## config.mk

```make
export PLATFORM = asap7
export DESIGN_NAME = rr_interval_meter_flat
export DESIGN_NICKNAME = d
export VERILOG_FILES = /design/src/rtl/rr_interval_meter_pkg.sv /design/src/rtl/rr_interval_meter_if.sv /design/src/rtl/rr_avg4.sv /design/src/rtl/rr_interval_meter.sv /design/src/flat_wrapper.sv
export SDC_FILE = /design/constraint.sdc
export NUM_CORES = 1
export LEC_CHECK = 0
export BUFFER_PORTS_ARGS = -buffer_cell BUFx2_ASAP7_75t_R
export CELL_PAD_IN_SITES_DETAIL_PLACEMENT = 2
export CELL_PAD_IN_SITES_GLOBAL_PLACEMENT = 2
export CORE_AREA = 1.5 1.5 14.2 11.2
export CORNER = BC
export CTS_BUF_LIST = BUFx4_ASAP7_75t_R BUFx8_ASAP7_75t_R BUFx16f_ASAP7_75t_R
export DETAILED_ROUTE_END_ITERATION = 8
export DIE_AREA = 0 0 15.7 12.7
export GPL_TIMING_DRIVEN = 0
export PLACE_DENSITY = 0.55
export RECOVER_POWER = 100
export SYNTH_ARGS = -nofsm -noshare
export SYNTH_HDL_FRONTEND = slang
export SYNTH_SLANG_ARGS = --single-unit
export TNS_END_PERCENT = 30
```

## constraint.sdc

```tcl
# times in ps, capacitances in fF
create_clock -name clk -period 190 [get_ports clk]
set_input_delay 9.5 -clock clk [delete_from_list [all_inputs] [get_ports clk]]
set_output_delay 9.5 -clock clk [all_outputs]
set_load 10 [all_outputs]
```

## src/rtl/rr_interval_meter_pkg.sv

```systemverilog
// Shared defaults and FSM state encoding for the R-R interval meter.
package rr_interval_meter_pkg;

    localparam int CNT_W_DEF    = 16;
    localparam int RR_LIMIT_DEF = 720;  // 2 s at 360 Hz
    localparam int REFRACT_DEF  = 72;   // 200 ms at 360 Hz

    typedef enum logic [1:0] {
        ST_IDLE    = 2'd0,
        ST_REFRACT = 2'd1,
        ST_ARMED   = 2'd2,
        ST_TIMEOUT = 2'd3
    } state_t;

endpackage

```

## src/rtl/rr_interval_meter_if.sv

```systemverilog
// Sample-in / interval-out bundle of the R-R interval meter.
interface rr_if #(
    parameter int CNT_W = 16
);
    logic             sample_en;
    logic             r_peak;
    logic [CNT_W-1:0] rr_data;
    logic             rr_valid;
    logic             rr_ready;
    logic             timeout;
    logic             overrun;

    // rr_valid/rr_ready: a transfer occurs on every rising clk edge where both
    // are high; once rr_valid is raised, rr_data stays stable until that edge.
    modport master (
        input  sample_en, r_peak, rr_ready,
        output rr_data, rr_valid, timeout, overrun
    );

    modport slave (
        output sample_en, r_peak, rr_ready,
        input  rr_data, rr_valid, timeout, overrun
    );
endinterface

```

## src/rtl/rr_avg4.sv

```systemverilog
// Four-deep interval history with a running sum; only built with RR_AVG_EN.
`ifdef RR_AVG_EN
module rr_avg4 #(
    parameter int W = 16
) (
    input  logic         clk,
    input  logic         rst,
    input  logic         push,
    input  logic [W-1:0] din,
    output logic [W-1:0] avg
);
    logic [W-1:0] h0, h1, h2, h3;
    logic [W+1:0] sum_q;
    logic [W+1:0] sum_next;
    logic         seeded;

    // avg includes din combinationally so the caller can register it on push.
    always_comb begin
        sum_next = {din, 2'b00};
        if (seeded) begin
            sum_next = sum_q - {2'b00, h3} + {2'b00, din};
        end
    end

    assign avg = sum_next[W+1:2];

    always_ff @(posedge clk) begin
        if (rst) begin
            h0     <= '0;
            h1     <= '0;
            h2     <= '0;
            h3     <= '0;
            sum_q  <= '0;
            seeded <= 1'b0;
        end else if (push) begin
            sum_q <= sum_next;
            if (!seeded) begin
                h0     <= din;
                h1     <= din;
                h2     <= din;
                h3     <= din;
                seeded <= 1'b1;
            end else begin
                h3 <= h2;
                h2 <= h1;
                h1 <= h0;
                h0 <= din;
            end
        end
    end
endmodule
`endif

```

## src/rtl/rr_interval_meter.sv

```systemverilog
// Measures R-R intervals in samples with refractory blanking and timeout.
// Define RR_AVG_EN to report the mean of the last four intervals instead.
module rr_interval_meter
    import rr_interval_meter_pkg::*;
#(
    parameter int CNT_W    = CNT_W_DEF,
    parameter int RR_LIMIT = RR_LIMIT_DEF,
    parameter int REFRACT  = REFRACT_DEF
) (
    input  logic   clk,
    input  logic   rst,
    rr_if.master   bus,
    output state_t dbg_state
);
    if (REFRACT >= RR_LIMIT || longint'(RR_LIMIT) >= (longint'(1) << CNT_W)) begin : g_param_check
        $error("rr_interval_meter: need REFRACT < RR_LIMIT < 2**CNT_W");
    end

    localparam logic [CNT_W-1:0] LIMIT_C   = CNT_W'(RR_LIMIT);
    localparam logic [CNT_W-1:0] REFRACT_C = CNT_W'(REFRACT);

    state_t           state;
    logic [CNT_W-1:0] cnt;
    logic [CNT_W-1:0] cnt_inc;
    logic [CNT_W-1:0] interval;
    logic [CNT_W-1:0] data_next;
    logic [CNT_W-1:0] data_q;
    logic             valid_q;
    logic             timeout_q;
    logic             overrun_q;
    logic             peak;
    logic             cap;
    logic             load;

    assign peak     = bus.sample_en && bus.r_peak;
    assign cap      = (state == ST_ARMED) && peak;
    assign interval = cnt + CNT_W'(1);
    assign cnt_inc  = (cnt >= LIMIT_C) ? LIMIT_C : cnt + CNT_W'(1);
    // A capture is taken when the output slot is empty or being emptied this edge.
    assign load     = cap && (!valid_q || bus.rr_ready);

    always_ff @(posedge clk) begin
        if (rst) begin
            state     <= ST_IDLE;
            cnt       <= '0;
            timeout_q <= 1'b0;
        end else begin
            case (state)
                ST_IDLE: begin
                    cnt <= '0;
                    if (peak) begin
                        state <= ST_REFRACT;
                    end
                end
                ST_REFRACT: begin
                    if (bus.sample_en) begin
                        cnt <= cnt_inc;
                        if (cnt_inc == REFRACT_C) begin
                            state <= ST_ARMED;
                        end
                    end
                end
                ST_ARMED: begin
                    if (peak) begin
                        cnt   <= '0;
                        state <= ST_REFRACT;
                    end else if (bus.sample_en) begin
                        cnt <= cnt_inc;
                        if (cnt_inc == LIMIT_C) begin
                            state     <= ST_TIMEOUT;
                            timeout_q <= 1'b1;
                        end
                    end
                end
                ST_TIMEOUT: begin
                    if (peak) begin
                        cnt       <= '0;
                        timeout_q <= 1'b0;
                        state     <= ST_REFRACT;
                    end else if (bus.sample_en) begin
                        cnt <= cnt_inc;
                    end
                end
                default: begin
                    state <= ST_IDLE;
                    cnt   <= '0;
                end
            endcase
        end
    end

`ifdef RR_AVG_EN
    rr_avg4 #(
        .W(CNT_W)
    ) u_avg (
        .clk (clk),
        .rst (rst),
        .push(load),
        .din (interval),
        .avg (data_next)
    );
`else
    assign data_next = interval;
`endif

    always_ff @(posedge clk) begin
        if (rst) begin
            data_q    <= '0;
            valid_q   <= 1'b0;
            overrun_q <= 1'b0;
        end else begin
            overrun_q <= 1'b0;
            if (load) begin
                data_q  <= data_next;
                valid_q <= 1'b1;
            end else if (cap) begin
                overrun_q <= 1'b1;
            end else if (valid_q && bus.rr_ready) begin
                valid_q <= 1'b0;
            end
        end
    end

    assign bus.rr_data  = data_q;
    assign bus.rr_valid = valid_q;
    assign bus.timeout  = timeout_q;
    assign bus.overrun  = overrun_q;
    assign dbg_state    = state;
endmodule

```

## src/flat_wrapper.sv

```systemverilog
// flat-port wrapper written by rule: the top's interface ports become plain ports
module rr_interval_meter_flat import rr_interval_meter_pkg::*;
#(
    parameter int CNT_W    = CNT_W_DEF,
    parameter int RR_LIMIT = RR_LIMIT_DEF,
    parameter int REFRACT  = REFRACT_DEF
)
  (clk, rst, dbg_state, bus_sample_en, bus_r_peak, bus_rr_ready, bus_rr_data, bus_rr_valid, bus_timeout, bus_overrun);
  rr_if #(.CNT_W(CNT_W)) bus_i ();
  input  logic clk;
  input  logic rst;
  output state_t dbg_state;
  input wire logic [$bits(bus_i.sample_en)-1:0] bus_sample_en;
  input wire logic [$bits(bus_i.r_peak)-1:0] bus_r_peak;
  input wire logic [$bits(bus_i.rr_ready)-1:0] bus_rr_ready;
  output wire logic [$bits(bus_i.rr_data)-1:0] bus_rr_data;
  output wire logic [$bits(bus_i.rr_valid)-1:0] bus_rr_valid;
  output wire logic [$bits(bus_i.timeout)-1:0] bus_timeout;
  output wire logic [$bits(bus_i.overrun)-1:0] bus_overrun;
  assign bus_i.sample_en = bus_sample_en;
  assign bus_i.r_peak = bus_r_peak;
  assign bus_i.rr_ready = bus_rr_ready;
  assign bus_rr_data = bus_i.rr_data;
  assign bus_rr_valid = bus_i.rr_valid;
  assign bus_timeout = bus_i.timeout;
  assign bus_overrun = bus_i.overrun;
  rr_interval_meter #(.CNT_W(CNT_W), .RR_LIMIT(RR_LIMIT), .REFRACT(REFRACT)) u_core (.clk(clk), .rst(rst), .bus(bus_i), .dbg_state(dbg_state));
endmodule
```

==> impl_results.md, run 1 <==
- Status: finished with violations
- Failing checks: negative setup slack
- Area share of fa/ha/maj cells after synthesis: 0%
- Fmax: between 5 and 6 GHz
- DP Area: 32.0 um^2
- Mapped Cells: 225
- Largest family of logic cells by synthesized area: simple AND/OR/NAND/NOR gates
- Worst EP arrival: ~230 ps
- Num CTS Buffers: 5
- # diodes: 0
- Max-slew headroom: 84.1%
- M4 Wirelength: 24 um
- Clock Root Buffer: BUFx4
- Crit path required time: 225 ps
- Worst slew pin tran: 50.9 ps
- Fraction of layout cells with a size suffix above 1: 46.7%
- Post-route ant nets: 0
- GRT Overall Usage: 4.07%
- DRC Markers: 0
- #FFs+latches synth: 37
- Port Buf Inserts: 24
- Synth Area per Inst: roughly 0.13 um^2
- Grt ovf: 0
- Routed wire length: 670 um
- Tmin final: roughly 200 ps
- Sequential fraction of the synthesis area: 38.3%
- First-pass DRT Iterations: 2
- Fin area: 34.3 um^2
- Mapped Area: 28.2 um^2
- Final Hold Viols: 0
- Pre-CTS setup slack: -16.9 ps
- Clock buffer depth: 2
- Layout area overhead: 21.8%
- Die X: 15.7 um
- Clock sink count: 37
- Hold Path Class: in -> reg
- Vias: 2082
- VDD IR-drop max: 2.90 mV
- Simple-Gate Fraction of Synth Area: 28.2%
- Finished Layout Cells: 342
- Wire per inst: 1.96 um
- Worst setup SP type: flip-flop
- Largest net degree at the start of global routing: 12
- XOR/XNOR share of the synthesized area: 4.55%
- Setup Skew: 2.93 ps
- Initial core utilization: between 20% and 30%
- CTS tree: done
- DR iter-0 viols: 53
- Synth warn: 1
- Max cap viols: 0
- Pins Over Slew Limit: 0
- Dpl cells: 319
- Setup CP Type: reg -> reg
- Worst hold slack: 5.52 ps
- Final worst slack: -6.95 ps
- M3 routed WL: 276 um
- Final period utilization: 104%
- Vias in the first global route: 1988
- First-pass GRT wire length: between 1000 and 1500 um
- Die area: 199 um^2
- Standard-cell row count: 35
- Critical Path End Type: flip-flop
- Number of distinct library cells after synthesis: 31
- DR vias/cell: 6.09
- Commonest non-fill, non-tap cell in the layout: BUFx2
- RSZ-0062 raised after global routing: yes
- Fill count: about 660
- Leak: around 24 nW
- Clk Latency, worst-skew pair: 42 ps
- H-tree level count: 2
- Post-synthesis compound-gate area fraction: 20.4%
- Worst Path Max Fanout: 6
- WL M2: 343 um
- Top Ports: 26
- Net count, final: roughly 280
- Core area: 119 um^2
- HPWL Detailed: 494 um
- Clock Pin Slew Worst Setup and Hold Paths: roughly 17 ps
- Die Ht: 12.7 um
- PD cells: 15700 mW/mm^2
- Syn_nets: 230
- Commonest cells after routing, fill and taps aside: BUFx2, DFFHQNx1, INVx1
- GP Congestion: between 0.5 and 0.6
- Final Setup Violations: 3
[final timing paths]
check | from | end | slack, ps | depth (start not counted)
worst max-delay path | u_core.cnt[3] | u_core.bus.rr_data[11] | -7 | 5
worst min-delay path | bus_r_peak | u_core.dbg_state[0] | 6 | 4
worst max register to register | u_core.cnt[3] | u_core.bus.rr_data[11] | -7 | 5
worst min register to register | u_core.bus.timeout | u_core.bus.timeout | 39 | 1
[worst max-delay path, cell delays in order, from the launching register on]
cell	delay, ps
DFFHQNx2	50
OR4x1	39
OR4x2	43
XOR2x2	27
AO21x1	13
AND2x2	14
[sequential cells by signal, indices dropped and copies added, names as in the netlist]
register and cells:
u_core.bus.rr_data 16, u_core.cnt 16, u_core.dbg_state 2, u_core.bus.overrun 1, u_core.bus.rr_valid 1, u_core.bus.timeout 1
[per-layer routing]
layer  track usage, %  share of wire (%)  vias up
M4              0.787                3.6       24
M7                  0                  0        -
M1                  -                  -      850
M6                  0                  0        0
M5               1.53                3.7        0
M3               7.04                 41       57
M2               10.6                 51     1151
[stage by stage]
step	total power, W	utilization, %	setup TNS (ps)
2_1_floorplan	0.000330	-	-31.9
3_3_place_gp	0.000337	26.8	-90.1
3_5_place_dp	0.000337	26.8	-93.9
4_1_cts	0.000544	28.3	-18.7
5_1_grt	0.000554	28.7	-50.5
6_report	0.000538	28.7	-8.48
[synthesized netlist by cell type (all sizes together)]
cell type | n | area [um^2]
DFFHQN | 37 | 10.8
INV | 33 | 1.47
NOR2 | 19 | 1.66
OA21 | 18 | 1.84
OA211 | 13 | 1.52
AND3 | 12 | 1.05
OR3 | 12 | 1.08
NAND2 | 11 | 0.962
BUF | 10 | 0.948
OR2 | 10 | 0.875
AND2 | 8 | 0.700
AOI21 | 6 | 0.700
XNOR2 | 6 | 0.962
AO21 | 5 | 0.437
OAI21 | 5 | 0.583
OR4 | 5 | 0.539
OR5 | 4 | 0.467
AND4 | 2 | 0.204
AND5 | 2 | 0.233
XOR2 | 2 | 0.321
AO221 | 1 | 0.146
AOI211 | 1 | 0.175
AOI221 | 1 | 0.204
NAND3 | 1 | 0.160
OAI22 | 1 | 0.146
[cell families (layout without fill, tap and decap cells)]
| family | count (synthesis) | after routing |
|---|---|---|
| AOI/OAI and AO/OA | 51 | 51 |
| buffers and inverters | 43 | 90 |
| and+or+nand+nor | 86 | 86 |
| xor gates and xnor gates | 8 | 8 |
| DFF | 37 | 37 |
[final cells by class]
class	instances	area (um^2)	area share [%]
Multi-Input combinational cell	145	15.2	44.2
Sequential cell	37	10.8	31.6
Timing Repair Buffer	40	3.08	8.96
Tap cell	70	2.04	5.95
Inverter	33	1.47	4.29
Clock buffer	8	0.889	2.59
Buffer	9	0.831	2.42
[report_power, final]
part / switching, W / total [W] / internal [W]
sequential: 0.00000149 / 0.000296 / 0.000294
combinational: 0.0000205 / 0.0000322 / 0.0000117
clock: 0.0000988 / 0.000210 / 0.000111
[timing repair]
| action | in CTS | in global routing |
|---|---|---|
| endpoints found under the hold margin | 5 | 0 |
| gates resized for setup | 4 | 4 |
| hold buffers | 5 | 0 |
| setup endpoints to repair | 12 | 18 |
| setup buffers | 5 | 6 |
| pin swaps | 4 | 8 |
Note: power is estimated with default switching activity, not from simulation.
==> run 2: changes to the inputs <==
Settings changed: CORE_AREA 1.5 1.5 14.2 11.2 to 1.5 1.5 12.2 9.7, DIE_AREA 0 0 15.7 12.7 to 0 0 13.7 11.2, PLACE_DENSITY 0.55 to 0.73.
==> run 2 against run 1 <==
Net effect: the run still ends with negative setup slack unresolved; first-iteration DRC count fell by 60%; clock power fell by 4%; sequential power barely moved; register-to-register slack improved by 3 ps.
==> impl_results.md, run 2 (synthesis results as in run 1) <==
- Commonest cells after routing, fill and taps aside: BUFx2, DFFHQNx1, INVx1
- Largest net degree at the start of global routing: 13
- Core area: 83.3 um^2
- Post-route ant nets: 0
- Setup Skew: between 2 and 3 ps
- PD cells: about 16000 mW/mm^2
- Pins Over Slew Limit: 0
- GP Congestion: 0.513
- Net count, final: 280
- Die area: between 150 and 200 um^2
- Layout area overhead: 21.3%
- Worst slew pin tran: 50.9 ps
- Clock buffer depth: 2
- Top Ports: 26
- Initial core utilization: 33.8%
- Tot Pwr: 0.000530 W
- Hold Path Class: in -> reg
- Worst EP arrival: 230 ps
- Clock Root Buffer: BUFx4
- VDD IR-drop max: 5.08 mV
- GRT Overall Usage: between 5 and 6%
- Critical Path End Type: flip-flop
- Clock Pin Slew Worst Setup and Hold Paths: approximately 19 ps
- Final period utilization: 102%
- Pre-CTS setup slack: -15.7 ps
- Vias: 2081
- Clock sink count: 37
- Final worst slack: -4.16 ps
- Leak: about 25 nW
- Num CTS Buffers: 5
- Wire per inst: 1.94 um
- Max-slew headroom: a little over four fifths
- Fill count: 531
- Worst Path Max Fanout: 6
- DRC Markers: 0
- Fraction of layout cells with a size suffix above 1: a little under half
- First-pass GRT wire length: 1020 um
- Vias in the first global route: about 2000
- H-tree level count: 2
- Routed wire length: 648 um
- Final Setup Violations: 2
- Standard-cell row count: 29
- # diodes: 0
- Status: finished with violations
- Failing checks: negative setup slack
- Die Ht: 11.2 um
- CTS tree: done
- HPWL Detailed: about 470 um
- Die X: 13.7 um
- Commonest non-fill, non-tap cell in the layout: BUFx2
- Port Buf Inserts: 24
- Tmin final: a little under 200 ps
- Fmax: slightly above 5 GHz
- Worst setup SP type: flip-flop
- First-pass DRT Iterations: 3
- DR iter-0 viols: 21
- Clk Latency, worst-skew pair: 42 ps
- DR vias/cell: approximately 6.2
- RSZ-0062 raised after global routing: yes
- Crit path required time: around 230 ps
- Setup CP Type: reg -> reg
- Final Hold Viols: 0
- Grt ovf: 0
- Max cap viols: 0
[run 2: changes by cell type in the layout (fill, tap and decap cells not counted)]
cell / change
BUFx4: -2
INVx2: +1
AND5x2: -1
BUFx4f: +1
BUFx3: +1
AND5x1: +1
BUFx6f: +1
BUFx2: +1
INVx5: +1
[run 2: metal layers]
metal | vias to the layer above | GRT usage, % | routed length, um
M5 | 0 | 1.22 | 18
M6 | 0 | 0 | 0
M2 | 1128 | 13.0 | 307
M3 | 74 | 9.08 | 275
M4 | 21 | 2.02 | 46
M1 | 858 | - | -
M7 | - | 0 | 0
[run 2: what timing repair did]
item / CTS / global route
resized for setup: 2 / 5
hold buffers: 5 / 0
setup endpoints to repair: 5 / 19
hold endpoints to repair: 5 / 0
pin swaps: 4 / 8
setup buffers: 7 / 7
[run 2: metrics by stage]
stage / cell area, um^2 / hold slack, ps / util (%) / TNS [ps] / cells
after floorplan: 28.2 / 22.2 / - / -31.9 / 225
after global placement: 31.7 / 26.9 / 38.0 / -62.5 / 307
after detailed placement: 31.7 / 27.3 / 38.0 / -60.2 / 307
after CTS: 33.5 / 2.89 / 40.2 / -9.86 / 327
after global routing: 34.2 / 3.37 / 41.0 / -63.2 / 334
final: 34.2 / 2.89 / 41.0 / -6.34 / 334
[run 2: critical path: stages (launching register included)]
cell and delay (ps):
DFFHQNx2 50, OR4x1 39, OR4x2 43, XOR2x2 28, AO21x1 13, AND2x2 14
[run 2: final timing paths]
path                                                to  slack (ps)          startpoint  cells after the start
worst min register to register      u_core.bus.timeout          39  u_core.bus.timeout                      1
worst max register to register  u_core.bus.rr_data[11]          -4       u_core.cnt[3]                      5
worst min-delay path               u_core.dbg_state[0]           3          bus_r_peak                      4
worst max-delay path            u_core.bus.rr_data[11]          -4       u_core.cnt[3]                      5
[run 2: cell type report]
| cell class | count | area [um^2] | share of cell area [%] |
|---|---|---|---|
| Multi-Input combinational cell | 145 | 15.0 | 43.9 |
| Sequential cell | 37 | 10.8 | 31.7 |
| Timing Repair Buffer | 43 | 3.37 | 9.85 |
| Tap cell | 58 | 1.69 | 4.95 |
| Inverter | 33 | 1.47 | 4.31 |
| Buffer | 10 | 0.962 | 2.82 |
| Clock buffer | 6 | 0.685 | 2.01 |
| Clock inverter | 2 | 0.160 | 0.469 |
[run 2: power by group]
| part | switching [W] | leakage (nW) | internal, W |
|---|---|---|---|
| logic | 0.0000204 | 17.7 | 0.0000119 |
| clock network | 0.000110 | 0.647 | 0.0000928 |
| registers | 0.00000131 | 6.28 | 0.000294 |
| total | 0.000131 | 24.6 | 0.000399 |
==> run 3: changes to the inputs <==
Settings changed: RECOVER_POWER 100 to unset, TNS_END_PERCENT 30 to 100.
==> run 3 against run 2 <==
Net effect: the run still ends with negative setup slack unresolved; setup slack better by 2.2 ps; largest cell class unchanged; die area stayed put; first-iteration DRC count is 4.8% lower.
==> impl_results.md, run 3 (synthesis results as in run 1) <==
- Final period utilization: 101%
- Fill count: 528
- Clock buffer depth: 2
- Hold Path Class: in -> reg
- Post-route ant nets: 0
- Slowest stage delay, CP: ~53 ps
- Clock sink count: 37
- Worst slew pin tran: 52.0 ps
- Failing checks: negative setup slack
- Routed wire length: 632 um
- DRC Markers: 0
- First-pass GRT wire length: 1010 um
- Pins Over Slew Limit: 0
- Crit path required time: 225 ps
- VDD IR-drop max: just under 5 mV
- Worst reg2reg startpoint: u_core.cnt[3]
- GP Congestion: 0.519
- Leak: 23.9 nW
- Num CTS Buffers: 5
- Final worst slack: -1.97 ps
- Worst setup SP type: flip-flop
- RSZ-0062 raised after global routing: yes
- Critical Path End Type: flip-flop
- R2R cell count: 5
- R2r setup slk: -2 ps
- Clock Pin Slew Worst Setup and Hold Paths: 18 ps
- Wire per inst: 1.93 um
- Max cap viols: 0
- Final Setup Violations: 1
- Multi-input logic area: 15.0 um^2
- Status: finished with violations
- Core area: approximately 83 um^2
- Worst EP arrival: 227 ps
- First-pass DRT Iterations: 3
- Clk Latency, worst-skew pair: 42 ps
- Layout area overhead: 20.2%
- Tmin final: 192 ps
- GRT Overall Usage: just over 5%
- Fmax: ~5.2 GHz
- Net count, final: 275
- H-tree level count: 2
- Reg2reg end: u_core.bus.rr_data[11]
- Worst path cell trace: OR4x1 > OR4x2 > XOR2x2 > AO21x1 > AND2x2
- Grt ovf: 0
- Final Hold Viols: 0
- Max-slew headroom: 83.7%
- Setup CP Type: reg -> reg
- Die Ht: about 11 um
- Die X: between 10 and 15 um
- Initial core utilization: 33.8%
- Die area: 153 um^2
- Fraction of layout cells with a size suffix above 1: 46.3%
- Port Buf Inserts: 24
- Worst Path Max Fanout: 6
- Setup Skew: 2.93 ps
- Vias: 2043
- Worst path slowest cell: DFFHQNx2
- DR vias/cell: 6.23
- Standard-cell row count: 29
- PD cells: 16700 mW/mm^2
- Top Ports: 26
- Total area of sequential cells: between 10 and 15 um^2
- Commonest non-fill, non-tap cell in the layout: BUFx2
- # diodes: 0
- Tot Pwr: between 0.0005 and 0.0006 W
- Vias in the first global route: 1984
- Commonest cells after routing, fill and taps aside: BUFx2, DFFHQNx1, INVx1
- DR iter-0 viols: 20
- Largest net degree at the start of global routing: 12
- HPWL Detailed: ~470 um
- Clock Root Buffer: BUFx4
- End of the critical path: u_core.bus.rr_data[11]
- Critical Path Source: u_core.cnt[3]
- Pre-CTS setup slack: -15.6 ps
- CTS tree: done
==> run 3: cell types whose count changed in the layout (fill, tap and decap cells not counted), sizes merged <==
| cell | change |
|---|---|
| BUF | -4 |
| INV | -2 |
==> run 3: metal layers <==
metal	wire length, um	up-vias	global-route usage [%]	part of all wire [%]
M1	-	847	-	-
M2	307	1108	12.8	49
M3	263	67	9.14	42
M4	40	21	1.56	6.3
M5	21	0	1.35	3.3
M6	0	0	0	0
M7	0	-	0	0
==> run 3: worst max-delay path, delay by kind of cell, from the launching register on <==
kind             cells  cell delay (ps)
XOR/XNOR             1               29
flip-flops           1               53
AND/OR/NAND/NOR      3               90
AO/OA/AOI/OAI        1               13
==> run 3: worst min path at each step <==
stage	endpoint	slack (ps)	from	depth (start not counted)
2_1_floorplan	u_core.bus.rr_valid	22	bus_rr_ready	2
3_3_place_gp	u_core.bus.rr_valid	27	rst	2
3_5_place_dp	u_core.bus.rr_valid	27	rst	2
4_1_cts	u_core.dbg_state[0]	3	bus_r_peak	4
5_1_grt	u_core.dbg_state[0]	5	bus_r_peak	4
6_report	u_core.dbg_state[0]	4	bus_r_peak	4
==> run 3: per-stage QoR <==
stage	util [%]	instance area, um^2	hold WS, ps	setup TNS, ps	instances
6_report	40.6	33.9	4.09	-1.97	328
5_1_grt	40.6	33.9	5.08	-14.9	328
4_1_cts	40.7	33.9	3.01	-2.71	328
3_5_place_dp	38.0	31.7	27.4	-57.0	307
3_3_place_gp	38.0	31.7	26.9	-55.6	307
2_1_floorplan	-	28.2	22.2	-7.62	225
==> run 3: layout make-up <==
cell class              instances  share of cell area (%)
plain buffers                   9                    2.45
clock buffers                   7                    2.97
inverters                      33                    4.39
multi-input cells             145                    44.3
flip-flops and latches         37                    32.1
well taps                      58                    5.00
repair buffers                 39                    8.83
==> run 3: repair_timing <==
| item | 4_1_cts | 5_1_grt |
|---|---|---|
| setup buffers | 9 | 1 |
| pin swaps | 4 | 5 |
| hold buffers | 5 | 0 |
| endpoints found under the hold margin | 5 | 0 |
| endpoints found under the setup margin | 4 | 18 |
| resized for setup | 3 | 2 |
==> run 3: power breakdown <==
group / leakage, nW / total, W / internal (W) / switching, W
combinational: 16.7 / 0.0000325 / 0.0000122 / 0.0000204
clock: 0.859 / 0.000237 / 0.000134 / 0.000103
sequential: 6.33 / 0.000295 / 0.000294 / 0.00000121
